`config.mk`:
```
export PLATFORM = ihp-sg13g2
export DESIGN_NAME = morse_key_sequencer
export DESIGN_NICKNAME = d
export VERILOG_FILES = /design/src/rtl/morse_key_sequencer_pkg.sv /design/src/rtl/morse_key_sequencer_dur_counter.sv /design/src/rtl/morse_key_sequencer.sv
export SDC_FILE = /design/constraint.sdc
export NUM_CORES = 1
export LEC_CHECK = 0
export BUFFER_PORTS_ARGS = -buffer_cell sg13g2_buf_2
export CELL_PAD_IN_SITES_DETAIL_PLACEMENT = 1
export CELL_PAD_IN_SITES_GLOBAL_PLACEMENT = 1
export CORE_AREA = 22 22 85 88
export CTS_BUF_LIST = sg13g2_buf_8
export DETAILED_ROUTE_END_ITERATION = 12
export DIE_AREA = 0 0 107 110
export GPL_TIMING_DRIVEN = 0
export HOLD_SLACK_MARGIN = 0.03
export PLACE_DENSITY = 0.67
export SYNTH_ARGS = -nofsm -noshare
export SYNTH_HDL_FRONTEND = slang
export SYNTH_SLANG_ARGS = --single-unit
```
`constraint.sdc`:
```
create_clock -name clk -period 1 [get_ports clk]
set_input_delay 0.2 -clock clk [delete_from_list [all_inputs] [get_ports clk]]
set_output_delay 0.2 -clock clk [all_outputs]
set_load 0.01 [all_outputs]
```
`src/rtl/morse_key_sequencer_pkg.sv`:
```
// Shared definitions for the Morse key sequencer: FSM state encodings,
// default timing constants and the registered output event bundle.
package morse_key_sequencer_pkg;

    localparam int unsigned DEF_CNT_W      = 4;
    localparam int unsigned DEF_DASH_MIN   = 2;
    localparam int unsigned DEF_LETTER_GAP = 3;
    localparam int unsigned DEF_WORD_GAP   = 7;

    typedef enum logic [1:0] {
        ST_IDLE  = 2'd0,
        ST_MARK  = 2'd1,
        ST_SPACE = 2'd2
    } state_e;

    // One registered event word toward the symbol-to-character translator.
    typedef struct packed {
        logic sym_valid;
        logic sym_dash;
        logic letter_end;
        logic word_end;
        logic busy;
    } evt_t;

endpackage

```
`src/rtl/morse_key_sequencer_dur_counter.sv`:
```
// Saturating duration counter in time units: synchronous clear has priority
// over the tick enable, and the count holds at all-ones instead of wrapping.
module morse_key_sequencer_dur_counter #(
    parameter int unsigned CNT_W = 4
) (
    input  logic             clk,
    input  logic             reset,
    input  logic             clr,
    input  logic             inc,
    output logic [CNT_W-1:0] cnt
);

    localparam logic [CNT_W-1:0] CNT_MAX = {CNT_W{1'b1}};

    logic [CNT_W-1:0] cnt_q;
    logic [CNT_W-1:0] cnt_d;

    always_comb begin
        cnt_d = cnt_q;
        if (clr) begin
            cnt_d = '0;
        end else if (inc && (cnt_q != CNT_MAX)) begin
            cnt_d = cnt_q + CNT_W'(1);
        end
    end

    always_ff @(posedge clk or negedge reset) begin
        if (!reset) begin
            cnt_q <= '0;
        end else begin
            cnt_q <= cnt_d;
        end
    end

    assign cnt = cnt_q;

endmodule

```
`src/rtl/morse_key_sequencer.sv`:
```
// Morse key line decoder: times marks/spaces in ticks and emits dot/dash,
// letter-end and word-end pulses. Define KEY_DEBOUNCE_EN for a 2-sample key filter.
module morse_key_sequencer
    import morse_key_sequencer_pkg::*;
#(
    parameter int unsigned CNT_W      = DEF_CNT_W,
    parameter int unsigned DASH_MIN   = DEF_DASH_MIN,
    parameter int unsigned LETTER_GAP = DEF_LETTER_GAP,
    parameter int unsigned WORD_GAP   = DEF_WORD_GAP
) (
    input  logic clk,
    input  logic reset,
    input  logic tick,
    input  logic key,
    output logic sym_valid,
    output logic sym_dash,
    output logic letter_end,
    output logic word_end,
    output logic busy
);

    logic             key_q;
    logic             key_d;
    logic             key_prev_q;
    logic             key_prev_d;
    logic             key_rise;
    logic             key_fall;
    state_e           state_q;
    state_e           state_d;
    logic             from_idle_q;
    logic             from_idle_d;
    logic             cnt_clr;
    logic             cnt_inc;
    logic [CNT_W-1:0] cnt;
    logic             at_letter;
    logic             at_word;
    evt_t             evt_q;
    evt_t             evt_d;

`ifdef KEY_DEBOUNCE_EN
    logic raw_q;
    logic raw_d;

    // key_q follows the raw line only after two agreeing samples that differ from it.
    always_comb begin
        raw_d      = key;
        key_prev_d = key_q;
        key_d      = key_q;
        if ((key == raw_q) && (raw_q != key_q)) begin
            key_d = raw_q;
        end
    end

    always_ff @(posedge clk or negedge reset) begin
        if (!reset) begin
            raw_q <= 1'b0;
        end else begin
            raw_q <= raw_d;
        end
    end
`else
    always_comb begin
        key_d      = key;
        key_prev_d = key_q;
    end
`endif

    always_ff @(posedge clk or negedge reset) begin
        if (!reset) begin
            key_q      <= 1'b0;
            key_prev_q <= 1'b0;
        end else begin
            key_q      <= key_d;
            key_prev_q <= key_prev_d;
        end
    end

    assign key_rise  = key_q & ~key_prev_q;
    assign key_fall  = ~key_q & key_prev_q;
    assign at_letter = (32'(cnt) == (LETTER_GAP - 32'd1));
    assign at_word   = (32'(cnt) == (WORD_GAP - 32'd1));

    morse_key_sequencer_dur_counter #(
        .CNT_W (CNT_W)
    ) u_dur_counter (
        .clk   (clk),
        .reset (reset),
        .clr   (cnt_clr),
        .inc   (cnt_inc),
        .cnt   (cnt)
    );

    always_ff @(posedge clk or negedge reset) begin
        if (!reset) begin
            state_q     <= ST_IDLE;
            from_idle_q <= 1'b0;
        end else begin
            state_q     <= state_d;
            from_idle_q <= from_idle_d;
        end
    end

    // Next state and counter control; a key edge always beats a tick in the same cycle.
    always_comb begin
        state_d     = state_q;
        from_idle_d = from_idle_q;
        cnt_clr     = 1'b0;
        cnt_inc     = 1'b0;
        unique case (state_q)
            ST_IDLE: begin
                cnt_clr = 1'b1;
                if (key_rise) begin
                    state_d     = ST_MARK;
                    from_idle_d = 1'b1;
                end
            end
            ST_MARK: begin
                if (key_fall) begin
                    cnt_clr = 1'b1;
                    // A zero-length mark is a glitch and returns to where it came from.
                    if ((cnt == '0) && from_idle_q) begin
                        state_d = ST_IDLE;
                    end else begin
                        state_d = ST_SPACE;
                    end
                end else if (tick) begin
                    cnt_inc = 1'b1;
                end
            end
            ST_SPACE: begin
                if (key_rise) begin
                    state_d     = ST_MARK;
                    from_idle_d = 1'b0;
                    cnt_clr     = 1'b1;
                end else if (tick) begin
                    if (at_word) begin
                        state_d = ST_IDLE;
                        cnt_clr = 1'b1;
                    end else begin
                        cnt_inc = 1'b1;
                    end
                end
            end
            default: begin
                state_d = ST_IDLE;
                cnt_clr = 1'b1;
            end
        endcase
    end

    // Output events, classified with the count as it stood before this cycle.
    always_comb begin
        evt_d      = '0;
        evt_d.busy = (state_d != ST_IDLE);
        if ((state_q == ST_MARK) && key_fall && (cnt != '0)) begin
            evt_d.sym_valid = 1'b1;
            evt_d.sym_dash  = (32'(cnt) >= DASH_MIN);
        end
        if ((state_q == ST_SPACE) && !key_rise && tick) begin
            evt_d.letter_end = at_letter;
            evt_d.word_end   = at_word;
        end
    end

    always_ff @(posedge clk or negedge reset) begin
        if (!reset) begin
            evt_q <= '0;
        end else begin
            evt_q <= evt_d;
        end
    end

    assign sym_valid  = evt_q.sym_valid;
    assign sym_dash   = evt_q.sym_dash;
    assign letter_end = evt_q.letter_end;
    assign word_end   = evt_q.word_end;
    assign busy       = evt_q.busy;

endmodule

```
==> results.sh, run 1 <==
export IMPL_insertion_delay_ns=0.13
export IMPL_cts_root_buf="buf_8"
export IMPL_fin_skew_ns=0.00247
export IMPL_final_period_utilization_pct=92.5
export IMPL_fin_cells=86
export IMPL_dr_pass1_iters=3
export IMPL_num_fill_cells=297
export IMPL_p_leak_nw=162
export IMPL_grt_pass1_vias=571
export IMPL_end_kind="flip-flop"
export IMPL_cp_startpoint="u_dur_counter.cnt[1]"
export IMPL_drc=0
export IMPL_drive_above_1_share_pct=19.8
export IMPL_antenna_found_initial=0
export IMPL_status="finished, final reports clean"
export IMPL_area_growth_pct=14.7
export IMPL_rsz0062_at_grt="false"
export IMPL_numPlacedInstances=82
export IMPL_crit_type="reg -> reg"
export IMPL_cp_start_kind="flip-flop"
export IMPL_cp_num_cells=5
export IMPL_reg2reg_depth=5
export IMPL_htree_levels=1
export IMPL_std_cell_rows=17
export IMPL_multiInputGateArea_um2=503
export IMPL_yosys_area_top_type_share_pct=56.3
export IMPL_drv_slew=0
export IMPL_relSlewSlack_pct=90.7
export IMPL_setup_viol=0
export IMPL_seqCellArea_um2=689
export IMPL_place_congestion=0.457
export IMPL_drv_fanout=0
export IMPL_synth_area_leaders="dfrbpq_1, o21ai_1, nand2b_1"
export IMPL_maxCapViolCount=0
export IMPL_r2r_start="u_dur_counter.cnt[1]"
export IMPL_fmaxAchievable_mhz=1080
export IMPL_core_area_mm2=0.00404
export IMPL_grt_overflow_total=0
export IMPL_cts_sinks=14
export IMPL_hold_viol=0
export IMPL_hold_path_depth=1
export IMPL_syn_inst=72
export IMPL_dr_first_iter_drc_count=14
export IMPL_min_period_ns=0.925
export IMPL_grt_pass1_wl_mm=3.31
export IMPL_syn_avg_cell_area_um2=16.9
export IMPL_largest_reg_flops=4
export IMPL_cts_buffer_depth=2
export IMPL_powerDensity_mw_per_mm2=1110
export IMPL_cts_tree="done"
export IMPL_syn_num_nets=76
export IMPL_path_cells="nor2b_2, a221oi_1, buf_2, o21ai_1, nand3_1"
export IMPL_nets=92
export IMPL_final_antenna_net_count=0
export IMPL_ys_seq_area_share_pct=56.3
export IMPL_synth_area_leader_cell="dfrbpq_1"
export IMPL_start_util_pct=30.2
export IMPL_hold_path_class="in -> reg"
export IMPL_worst_pin_slew_ns=0.233
export IMPL_io_buffer_count=8
export IMPL_well_tap_count=0
export IMPL_post_drt_wl_per_cell_um=23.9
export IMPL_cp_slowest_cell="dfrbpq_1"
export IMPL_numCtsBuffers=3
export IMPL_routed_wl_mm=2.06
export IMPL_grt_max_degree=9
export IMPL_yosys_warnings=1
export IMPL_vias_per_cell=6.12
export IMPL_crit_buf_inv=1
export IMPL_track_usage_pct=2.59
export IMPL_holdBufCountCts=0
export IMPL_vias=526
export IMPL_hp_start="key"
export IMPL_crit_end="u_dur_counter.cnt[1]"
export IMPL_fin_tns_setup_ns=0
export IMPL_post_dp_hpwl_mm=1.54
export IMPL_crit_family="simple AND/OR/NAND/NOR gates"
export IMPL_syn_area_mm2=0.00122
export IMPL_arrival_ns=0.93
export IMPL_die_x_um=107
export IMPL_chipHeight_um=110
export IMPL_synth_cell_type_count=21
export IMPL_num_antenna_cells=0
export IMPL_crit_fanout=6
export IMPL_ioPinCount=9
export IMPL_required_ns=1.00
export IMPL_die_area_mm2=0.0118
export IMPL_clk_pin_slew_ns=0.03
export IMPL_cpPeakStageDelay_ns=0.23
export IMPL_ir_worst_vdd_uv=5790
export IMPL_synth_seq_cells=14
export IMPL_rrSetupSlack_ns=0.07
export IMPL_r2r_end="u_dur_counter.cnt[1]"
[cell type report]
cell class | instances | area share (%)
plain buffers | 1 | 0.519
clock buffers | 3 | 5.06
inverters | 6 | 2.33
multi-input cells | 51 | 35.9
flip-flops and latches | 14 | 49.3
repair buffers | 11 | 6.87
[worst min path at each step]
stage and to:
2_1_floorplan key_prev_q, 3_3_place_gp key_prev_q, 3_5_place_dp key_prev_q, 4_1_cts key_prev_d
5_1_grt key_prev_d, 6_report key_prev_d
[report_power, final]
| group | internal, mW | switching [mW] |
|---|---|---|
| clock | 0.221 | 0.125 |
| sequential | 0.886 | 0.0592 |
| combinational | 0.136 | 0.132 |
| total | 1.24 | 0.315 |
[layer usage]
metal	wire [µm]	vias to the layer above	track usage (%)
Metal4	25	0	0
Metal5	0	-	0
Metal1	-	288	-
Metal2	1190	236	6.99
Metal3	841	2	3.73
[timing repair]
| item | in CTS | in global routing |
|---|---|---|
| pin swaps | 1 | 0 |
| setup buffers | 1 | 0 |
| endpoints found under the hold margin | 0 | 0 |
| setup endpoints to repair | 1 | 4 |
| gates resized for setup | 0 | 4 |
[synth_stat cells (all sizes together)]
master / number
inv: 6
a22oi: 2
nor2b: 4
nand2: 2
and4: 1
dfrbpq: 14
and3: 2
a21o: 1
nand3b: 3
nand3: 4
nor4: 1
o21ai: 8
nand2b: 7
a21oi: 4
a221oi: 1
and2: 3
buf: 1
nor3: 2
nor2: 4
or2: 2
[layout by cell type (no fill, tap or decap), drive strengths merged]
cell type   n
and4        1
a22oi       2
nor4        1
and2        3
a21o        1
nand2b      7
or2         2
nand2       2
a221oi      1
a21oi       4
inv         6
o21ai       8
nor3        2
nor2b       4
nand3b      3
buf        15
nand3       4
nor2        4
dfrbpq     14
and3        2
[cell families (layout without fill, tap and decap cells)]
kind of cell	count (synthesis)	count (layout)	synth area share, %
AND/OR/NAND/NOR	35	35	27.5
buffers and inverters	7	21	3.27
flip-flops	14	14	56.3
AO/OA/AOI/OAI	16	16	12.9
[stage by stage]
step / worst slack, ns / hold WS (ns) / utilization, % / area (µm²) / power (mW)
final: 0.0748 / 0.157 / 34.6 / 1400 / 1.56
after global routing: 0.000652 / 0.150 / 34.6 / 1400 / 1.63
after CTS: 0.0199 / 0.151 / 34.3 / 1390 / 1.57
after detailed placement: 0.00892 / 0.252 / 32.3 / 1310 / 1.21
after global placement: 0.0393 / 0.253 / 32.0 / 1290 / 1.20
after floorplan: 0.150 / 0.230 / - / 1220 / 1.12
(Power assumes the default switching activity.)
==> inputs of run 2 (changes only) <==
- REMOVE_ABC_BUFFERS: unset -> 1
==> run 2 against run 1 <==
  * Routed wire length is 1.7% higher
  * Non-clock buffer count up 1
  * Die area is the same
  * Clock-buffer cell count is the same
  * Via count up 1.5%
  * Critical path depth did not move
  * Register-to-register slack gained 0.04 ns
  * Setup slack improved by 0.043 ns
  * Critical path type unchanged
  * Critical endpoint unchanged
==> results.sh, run 2 (synthesis results as in run 1) <==
export IMPL_status="finished, final reports clean"
export IMPL_intPower_mw=1.24
export IMPL_drv_fanout=0
export IMPL_cp_slowest_cell="dfrbpq_2"
export IMPL_cts_sinks=14
export IMPL_chipHeight_um=110
export IMPL_rsz0062_at_grt="false"
export IMPL_pwr_share_clk_pct=22.3
export IMPL_crit_family="simple AND/OR/NAND/NOR gates"
export IMPL_nets=93
export IMPL_drv_slew=0
export IMPL_crit_type="reg -> reg"
export IMPL_ir_worst_vdd_uv=3660
export IMPL_track_usage_pct=2.69
export IMPL_routed_wl_metal4_um=0
export IMPL_mostFrequentLayoutCell="dfrbpq_1"
export IMPL_grt_overflow_total=0
export IMPL_well_tap_count=0
export IMPL_crit_fanout=6
export IMPL_holdWs_ns=0.157
export IMPL_post_drt_wl_per_cell_um=24.0
export IMPL_min_period_ns=0.883
export IMPL_dr_first_iter_drc_count=28
export IMPL_vias_per_cell=6.14
export IMPL_largest_reg_flops=4
export IMPL_start_util_pct=30.2
export IMPL_core_area_mm2=0.00404
export IMPL_cts_tree="done"
export IMPL_hold_viol=0
export IMPL_routed_wl_mm=2.09
export IMPL_crit_buf_inv=1
export IMPL_relSlewSlack_pct=91.3
export IMPL_wl_metal2_mm=1.23
export IMPL_arrival_ns=0.89
export IMPL_dr_pass1_iters=3
export IMPL_post_dp_hpwl_mm=1.51
export IMPL_cts_root_buf="buf_8"
export IMPL_worst_pin_slew_ns=0.218
export IMPL_cpPeakStageDelay_ns=0.22
export IMPL_combPwrFrac_pct=17.2
export IMPL_place_congestion=0.464
export IMPL_p_leak_nw=162
export IMPL_final_period_utilization_pct=88.3
export IMPL_design_area_mm2=0.00142
export IMPL_hold_path_class="in -> reg"
export IMPL_die_x_um=107
export IMPL_numCtsBuffers=3
export IMPL_fin_skew_ns=0.000275
export IMPL_setup_viol=0
export IMPL_ioPinCount=9
export IMPL_placed_area_mm2=0.00130
export IMPL_insertion_delay_ns=0.13
export IMPL_num_antenna_cells=0
export IMPL_grt_max_degree=9
export IMPL_vias=534
export IMPL_grt_pass1_vias=563
export IMPL_required_ns=1.00
export IMPL_grt_pass1_wl_mm=3.31
export IMPL_power_switching_uw=318
export IMPL_cp_start_kind="flip-flop"
export IMPL_final_antenna_net_count=0
export IMPL_maxCapViolCount=0
export IMPL_path_cells="nor2b_2, a221oi_1, buf_2, o21ai_1, nand3_1"
export IMPL_htree_levels=1
export IMPL_drc=0
export IMPL_powerDensity_mw_per_mm2=1100
export IMPL_drive_above_1_share_pct=21.8
export IMPL_clk_pin_slew_ns=0.03
export IMPL_fmaxAchievable_mhz=1130
export IMPL_layout_common_cells="dfrbpq_1, buf_2, o21ai_1, nand2b_1, inv_1"
export IMPL_power_switching_share_pct=20.4
export IMPL_io_buffer_count=8
export IMPL_cts_buffer_depth=2
export IMPL_area_growth_pct=16.1
export IMPL_end_kind="flip-flop"
export IMPL_seq_power_share_pct=60.5
export IMPL_std_cell_rows=17
export IMPL_antenna_found_initial=0
export IMPL_die_area_mm2=0.0118
export IMPL_dr_wl_metal3_um=864
[run 2: metal layers]
layer	up-vias	track usage, %	share of wire (%)
Metal5	-	0	0
Metal4	0	0	0
Metal3	0	3.92	41
Metal2	245	7.19	59
Metal1	289	-	-
[run 2: area by class of cell]
cell class	count	area (µm²)
fill	293	2630
multi-input combinational	51	510
sequential	14	691
clock buffer	3	70.8
timing repair buffer	13	111
inverter	6	32.7
[run 2: worst reg2reg max path: stages, from the launching register on]
cell and delay (ns):
dfrbpq_2 0.22, nor2b_2 0.15, a221oi_1 0.09, buf_2 0.12, o21ai_1 0.09, nand3_1 0.09
[run 2: power by group through the flow]
stage / Combinational (mW) / Clock [mW] / Sequential, mW
2_1_floorplan: 0.177 / 0 / 0.937
5_1_grt: 0.305 / 0.378 / 0.957
4_1_cts: 0.259 / 0.361 / 0.936
6_report: 0.270 / 0.348 / 0.946
3_5_place_dp: 0.254 / 0 / 0.944
3_3_place_gp: 0.248 / 0 / 0.943
[run 2: timing repair]
action                     CTS  global route
hold buffers                 0             0
resized for setup            0             6
setup buffers                1             2
setup endpoints to repair    1             3
gates cloned                 0             0
pin swaps                    1             2
[run 2: stage by stage]
stage | power, mW | worst slack [ns] | std cells | utilization [%] | TNS, ns
after detailed placement | 1.20 | -0.00229 | 81 | 32.2 | -0.00229
final | 1.56 | 0.117 | 87 | 35.0 | 0
after global placement | 1.19 | 0.0130 | 79 | 31.8 | 0
after global routing | 1.64 | 0.0168 | 87 | 35.0 | 0
after CTS | 1.56 | 0.0667 | 85 | 34.1 | 0
after floorplan | 1.11 | 0.150 | 71 | - | 0
[run 2: worst paths after layout]
kind / to / cells past startpoint / startpoint / slack (ns)
min in group asynchronous: u_dur_counter.cnt[1] / 2 / reset / 0.47
worst min-delay path: key_prev_d / 1 / key / 0.16
worst max-delay path: u_dur_counter.cnt[1] / 5 / u_dur_counter.cnt[1] / 0.12
worst max register to register: u_dur_counter.cnt[1] / 5 / u_dur_counter.cnt[1] / 0.12
worst min register to register: key_prev_q / 0 / key_prev_d / 0.27
max in group asynchronous: from_idle_q / 3 / reset / 0.25
==> inputs of run 3 (changes only) <==
- ABC_AREA: unset -> 1
- PLACE_DENSITY: 0.67 -> 0.66
==> run 3 against run 2 <==
  * Clock skew rose by 0.0010 ns
  * Utilization fell by 1.6 points
  * Combinational power rose by 2%
  * Routed wire length fell by 14%
  * Worst hold slack improved by 0.0024 ns
  * Sequential share of layout area rose by 2.2 points
  * Power rose by 2.2%
  * Via count fell by 13%
  * Flip-flop and latch count did not move
  * Critical endpoint is now u_dur_counter.cnt[2]
  * Largest power group unchanged
==> results.sh, run 3 <==
export IMPL_place_congestion=0.453
export IMPL_synthFlopType="dfrbpq_1"
export IMPL_track_usage_pct=2.30
export IMPL_antenna_found_initial=0
export IMPL_io_buffer_count=8
export IMPL_drv_slew=0
export IMPL_ys_seq_area_share_pct=57.7
export IMPL_grt_pass1_wl_mm=2.87
export IMPL_rsz0062_at_grt="false"
export IMPL_crit_type="reg -> reg"
export IMPL_fin_skew_ns=0.00130
export IMPL_dr_max_layer_used="Metal4"
export IMPL_grt_max_degree=9
export IMPL_cp_start_kind="flip-flop"
export IMPL_routed_wl_metal4_um=11
export IMPL_yosys_area_top_type_share_pct=57.7
export IMPL_yosys_warnings=1
export IMPL_syn_avg_cell_area_um2=16.7
export IMPL_crit_path_frequent_cell="nand2_2"
export IMPL_crit_fanout=5
export IMPL_mostFrequentLayoutCell="nand2_1"
export IMPL_core_area_mm2=0.00404
export IMPL_maxCapViolCount=0
export IMPL_wl_metal2_mm=1.02
export IMPL_crit_family="simple AND/OR/NAND/NOR gates"
export IMPL_cts_tree="done"
export IMPL_die_area_mm2=0.0118
export IMPL_numCtsBuffers=3
export IMPL_ir_worst_vdd_uv=6880
export IMPL_start_util_pct=29.4
export IMPL_status="finished, final reports clean"
export IMPL_synth_seq_cells=14
export IMPL_cpPeakStageDelay_ns=0.21
export IMPL_powerDensity_mw_per_mm2=1180
export IMPL_routed_wl_mm=1.80
export IMPL_post_drt_wl_per_cell_um=21.5
export IMPL_holdWs_ns=0.160
export IMPL_well_tap_count=0
export IMPL_layout_common_cells="nand2_1, dfrbpq_1, nand3_1, buf_2"
export IMPL_vias_per_cell=5.56
export IMPL_cp_slowest_cell="dfrbpq_1"
export IMPL_drv_fanout=0
export IMPL_fin_tns_setup_ns=0
export IMPL_dr_wl_metal3_um=773
export IMPL_synthTopCellsByCount="dfrbpq_1, nand2_1, nand3_1"
export IMPL_cts_root_buf="buf_8"
export IMPL_dr_first_iter_drc_count=21
export IMPL_p_leak_nw=168
export IMPL_hold_path_class="in -> reg"
export IMPL_relSlewSlack_pct=88.8
export IMPL_num_antenna_cells=0
export IMPL_clk_pin_slew_ns=0.03
export IMPL_final_period_utilization_pct=90.8
export IMPL_std_cell_rows=17
export IMPL_arrival_ns=0.92
export IMPL_nets=90
export IMPL_area_growth_pct=13.6
export IMPL_cts_sinks=14
export IMPL_die_x_um=107
export IMPL_worst_pin_slew_ns=0.282
export IMPL_syn_area_mm2=0.00119
export IMPL_synth_cell_type_count=19
export IMPL_synth_area_leaders="dfrbpq_1, nand2_1, nand3_1"
export IMPL_cts_setup_buffers=0
export IMPL_ioPinCount=9
export IMPL_drc=0
export IMPL_cts_buffer_depth=2
export IMPL_syn_inst=71
export IMPL_htree_levels=1
export IMPL_vias=467
export IMPL_setup_viol=0
export IMPL_chipHeight_um=110
export IMPL_path_cells="inv_4, o21ai_1, nand2_2, nand2_2, nand3_1, nand2_1"
export IMPL_synth_area_leader_cell="dfrbpq_1"
export IMPL_insertion_delay_ns=0.13
export IMPL_dr_pass1_iters=4
export IMPL_final_antenna_net_count=0
export IMPL_end_kind="flip-flop"
export IMPL_largest_reg_flops=4
export IMPL_fmaxAchievable_mhz=1100
export IMPL_post_dp_hpwl_mm=1.48
export IMPL_crit_buf_inv=1
export IMPL_num_fill_cells=292
export IMPL_required_ns=1.01
export IMPL_min_period_ns=0.908
export IMPL_grt_pass1_vias=486
export IMPL_hold_viol=0
export IMPL_holdBufCountCts=0
export IMPL_drive_above_1_share_pct=27.4
export IMPL_grt_overflow_total=0
export IMPL_post_synth_top_count_cell="dfrbpq_1"
[run 3: cell types whose count changed after synthesis, sizes merged, moves of 3 or more]
cell / previous run / this run
nand2: 2 / 17
nand2b: 7 / 1
nand3: 4 / 9
o21ai: 8 / 3
nor2: 4 / 8
a21oi: 4 / 1
inv: 6 / 9
nand3b: 3 / 0
nor2b: 4 / 1
[run 3: cells by family (layout without fill, tap and decap cells)]
kind of cell	count (synthesis)	after routing	share of synthesized area [%]
simple gates	41	41	29.9
flops	14	14	57.7
xor+xnor	3	3	3.66
buf+inv	9	22	5.19
compound gates	4	4	3.51
[run 3: metrics by stage]
| step | cell area (µm²) | cells | setup WS [ns] | util (%) | power (mW) |
|---|---|---|---|---|---|
| floorplan | 1190 | 71 | 0.208 | - | 1.17 |
| global placement | 1260 | 79 | 0.124 | 31.2 | 1.25 |
| detailed placement | 1280 | 81 | 0.0912 | 31.6 | 1.27 |
| CTS | 1350 | 84 | 0.0712 | 33.3 | 1.61 |
| global route | 1350 | 84 | 0.0000985 | 33.4 | 1.67 |
| finish | 1350 | 84 | 0.0924 | 33.4 | 1.60 |
[run 3: power breakdown]
| part | total [mW] | internal, mW | switching (mW) |
|---|---|---|---|
| Clock | 0.339 | 0.221 | 0.117 |
| Sequential | 0.983 | 0.916 | 0.0674 |
| Combinational | 0.276 | 0.111 | 0.166 |
[run 3: layout make-up]
| cell class | instances | area (µm²) | share of cell area [%] |
|---|---|---|---|
| Inverter | 9 | 61.7 | 4.57 |
| Timing Repair Buffer | 10 | 87.1 | 6.45 |
| Clock buffer | 3 | 70.8 | 5.24 |
| Sequential cell | 14 | 689 | 51.1 |
| Multi-Input combinational cell | 48 | 441 | 32.7 |
[run 3: path summary, 6_finish.rpt]
path	startpoint	endpoint	slack (ns)	cells past startpoint
worst max register to register	key_prev_q	u_dur_counter.cnt[2]	0.09	6
worst min-delay path	key	key_prev_d	0.16	1
min in group asynchronous	reset	u_dur_counter.cnt[2]	0.44	2
worst min register to register	key_prev_d	key_prev_q	0.24	0
max in group asynchronous	reset	busy	0.49	2
worst max-delay path	key_prev_q	u_dur_counter.cnt[2]	0.09	6
[run 3: metal layers]
| metal | vias to the layer above | global-route usage, % |
|---|---|---|
| Metal3 | 4 | 3.54 |
| Metal2 | 198 | 5.92 |
| Metal5 | - | 0 |
| Metal4 | 0 | 0 |
| Metal1 | 265 | - |
[run 3: repair_timing]
item                                    4_1_cts  5_1_grt
resized for setup                             0        2
endpoints found under the setup margin        0        3
endpoints found under the hold margin         0        0
[run 3: worst register-to-register path, stage by stage (launching register included)]
cell and delay, ns:
dfrbpq_1 0.21, inv_4 0.03, o21ai_1 0.20, nand2_2 0.15, nand2_2 0.08, nand3_1 0.08, nand2_1 0.04
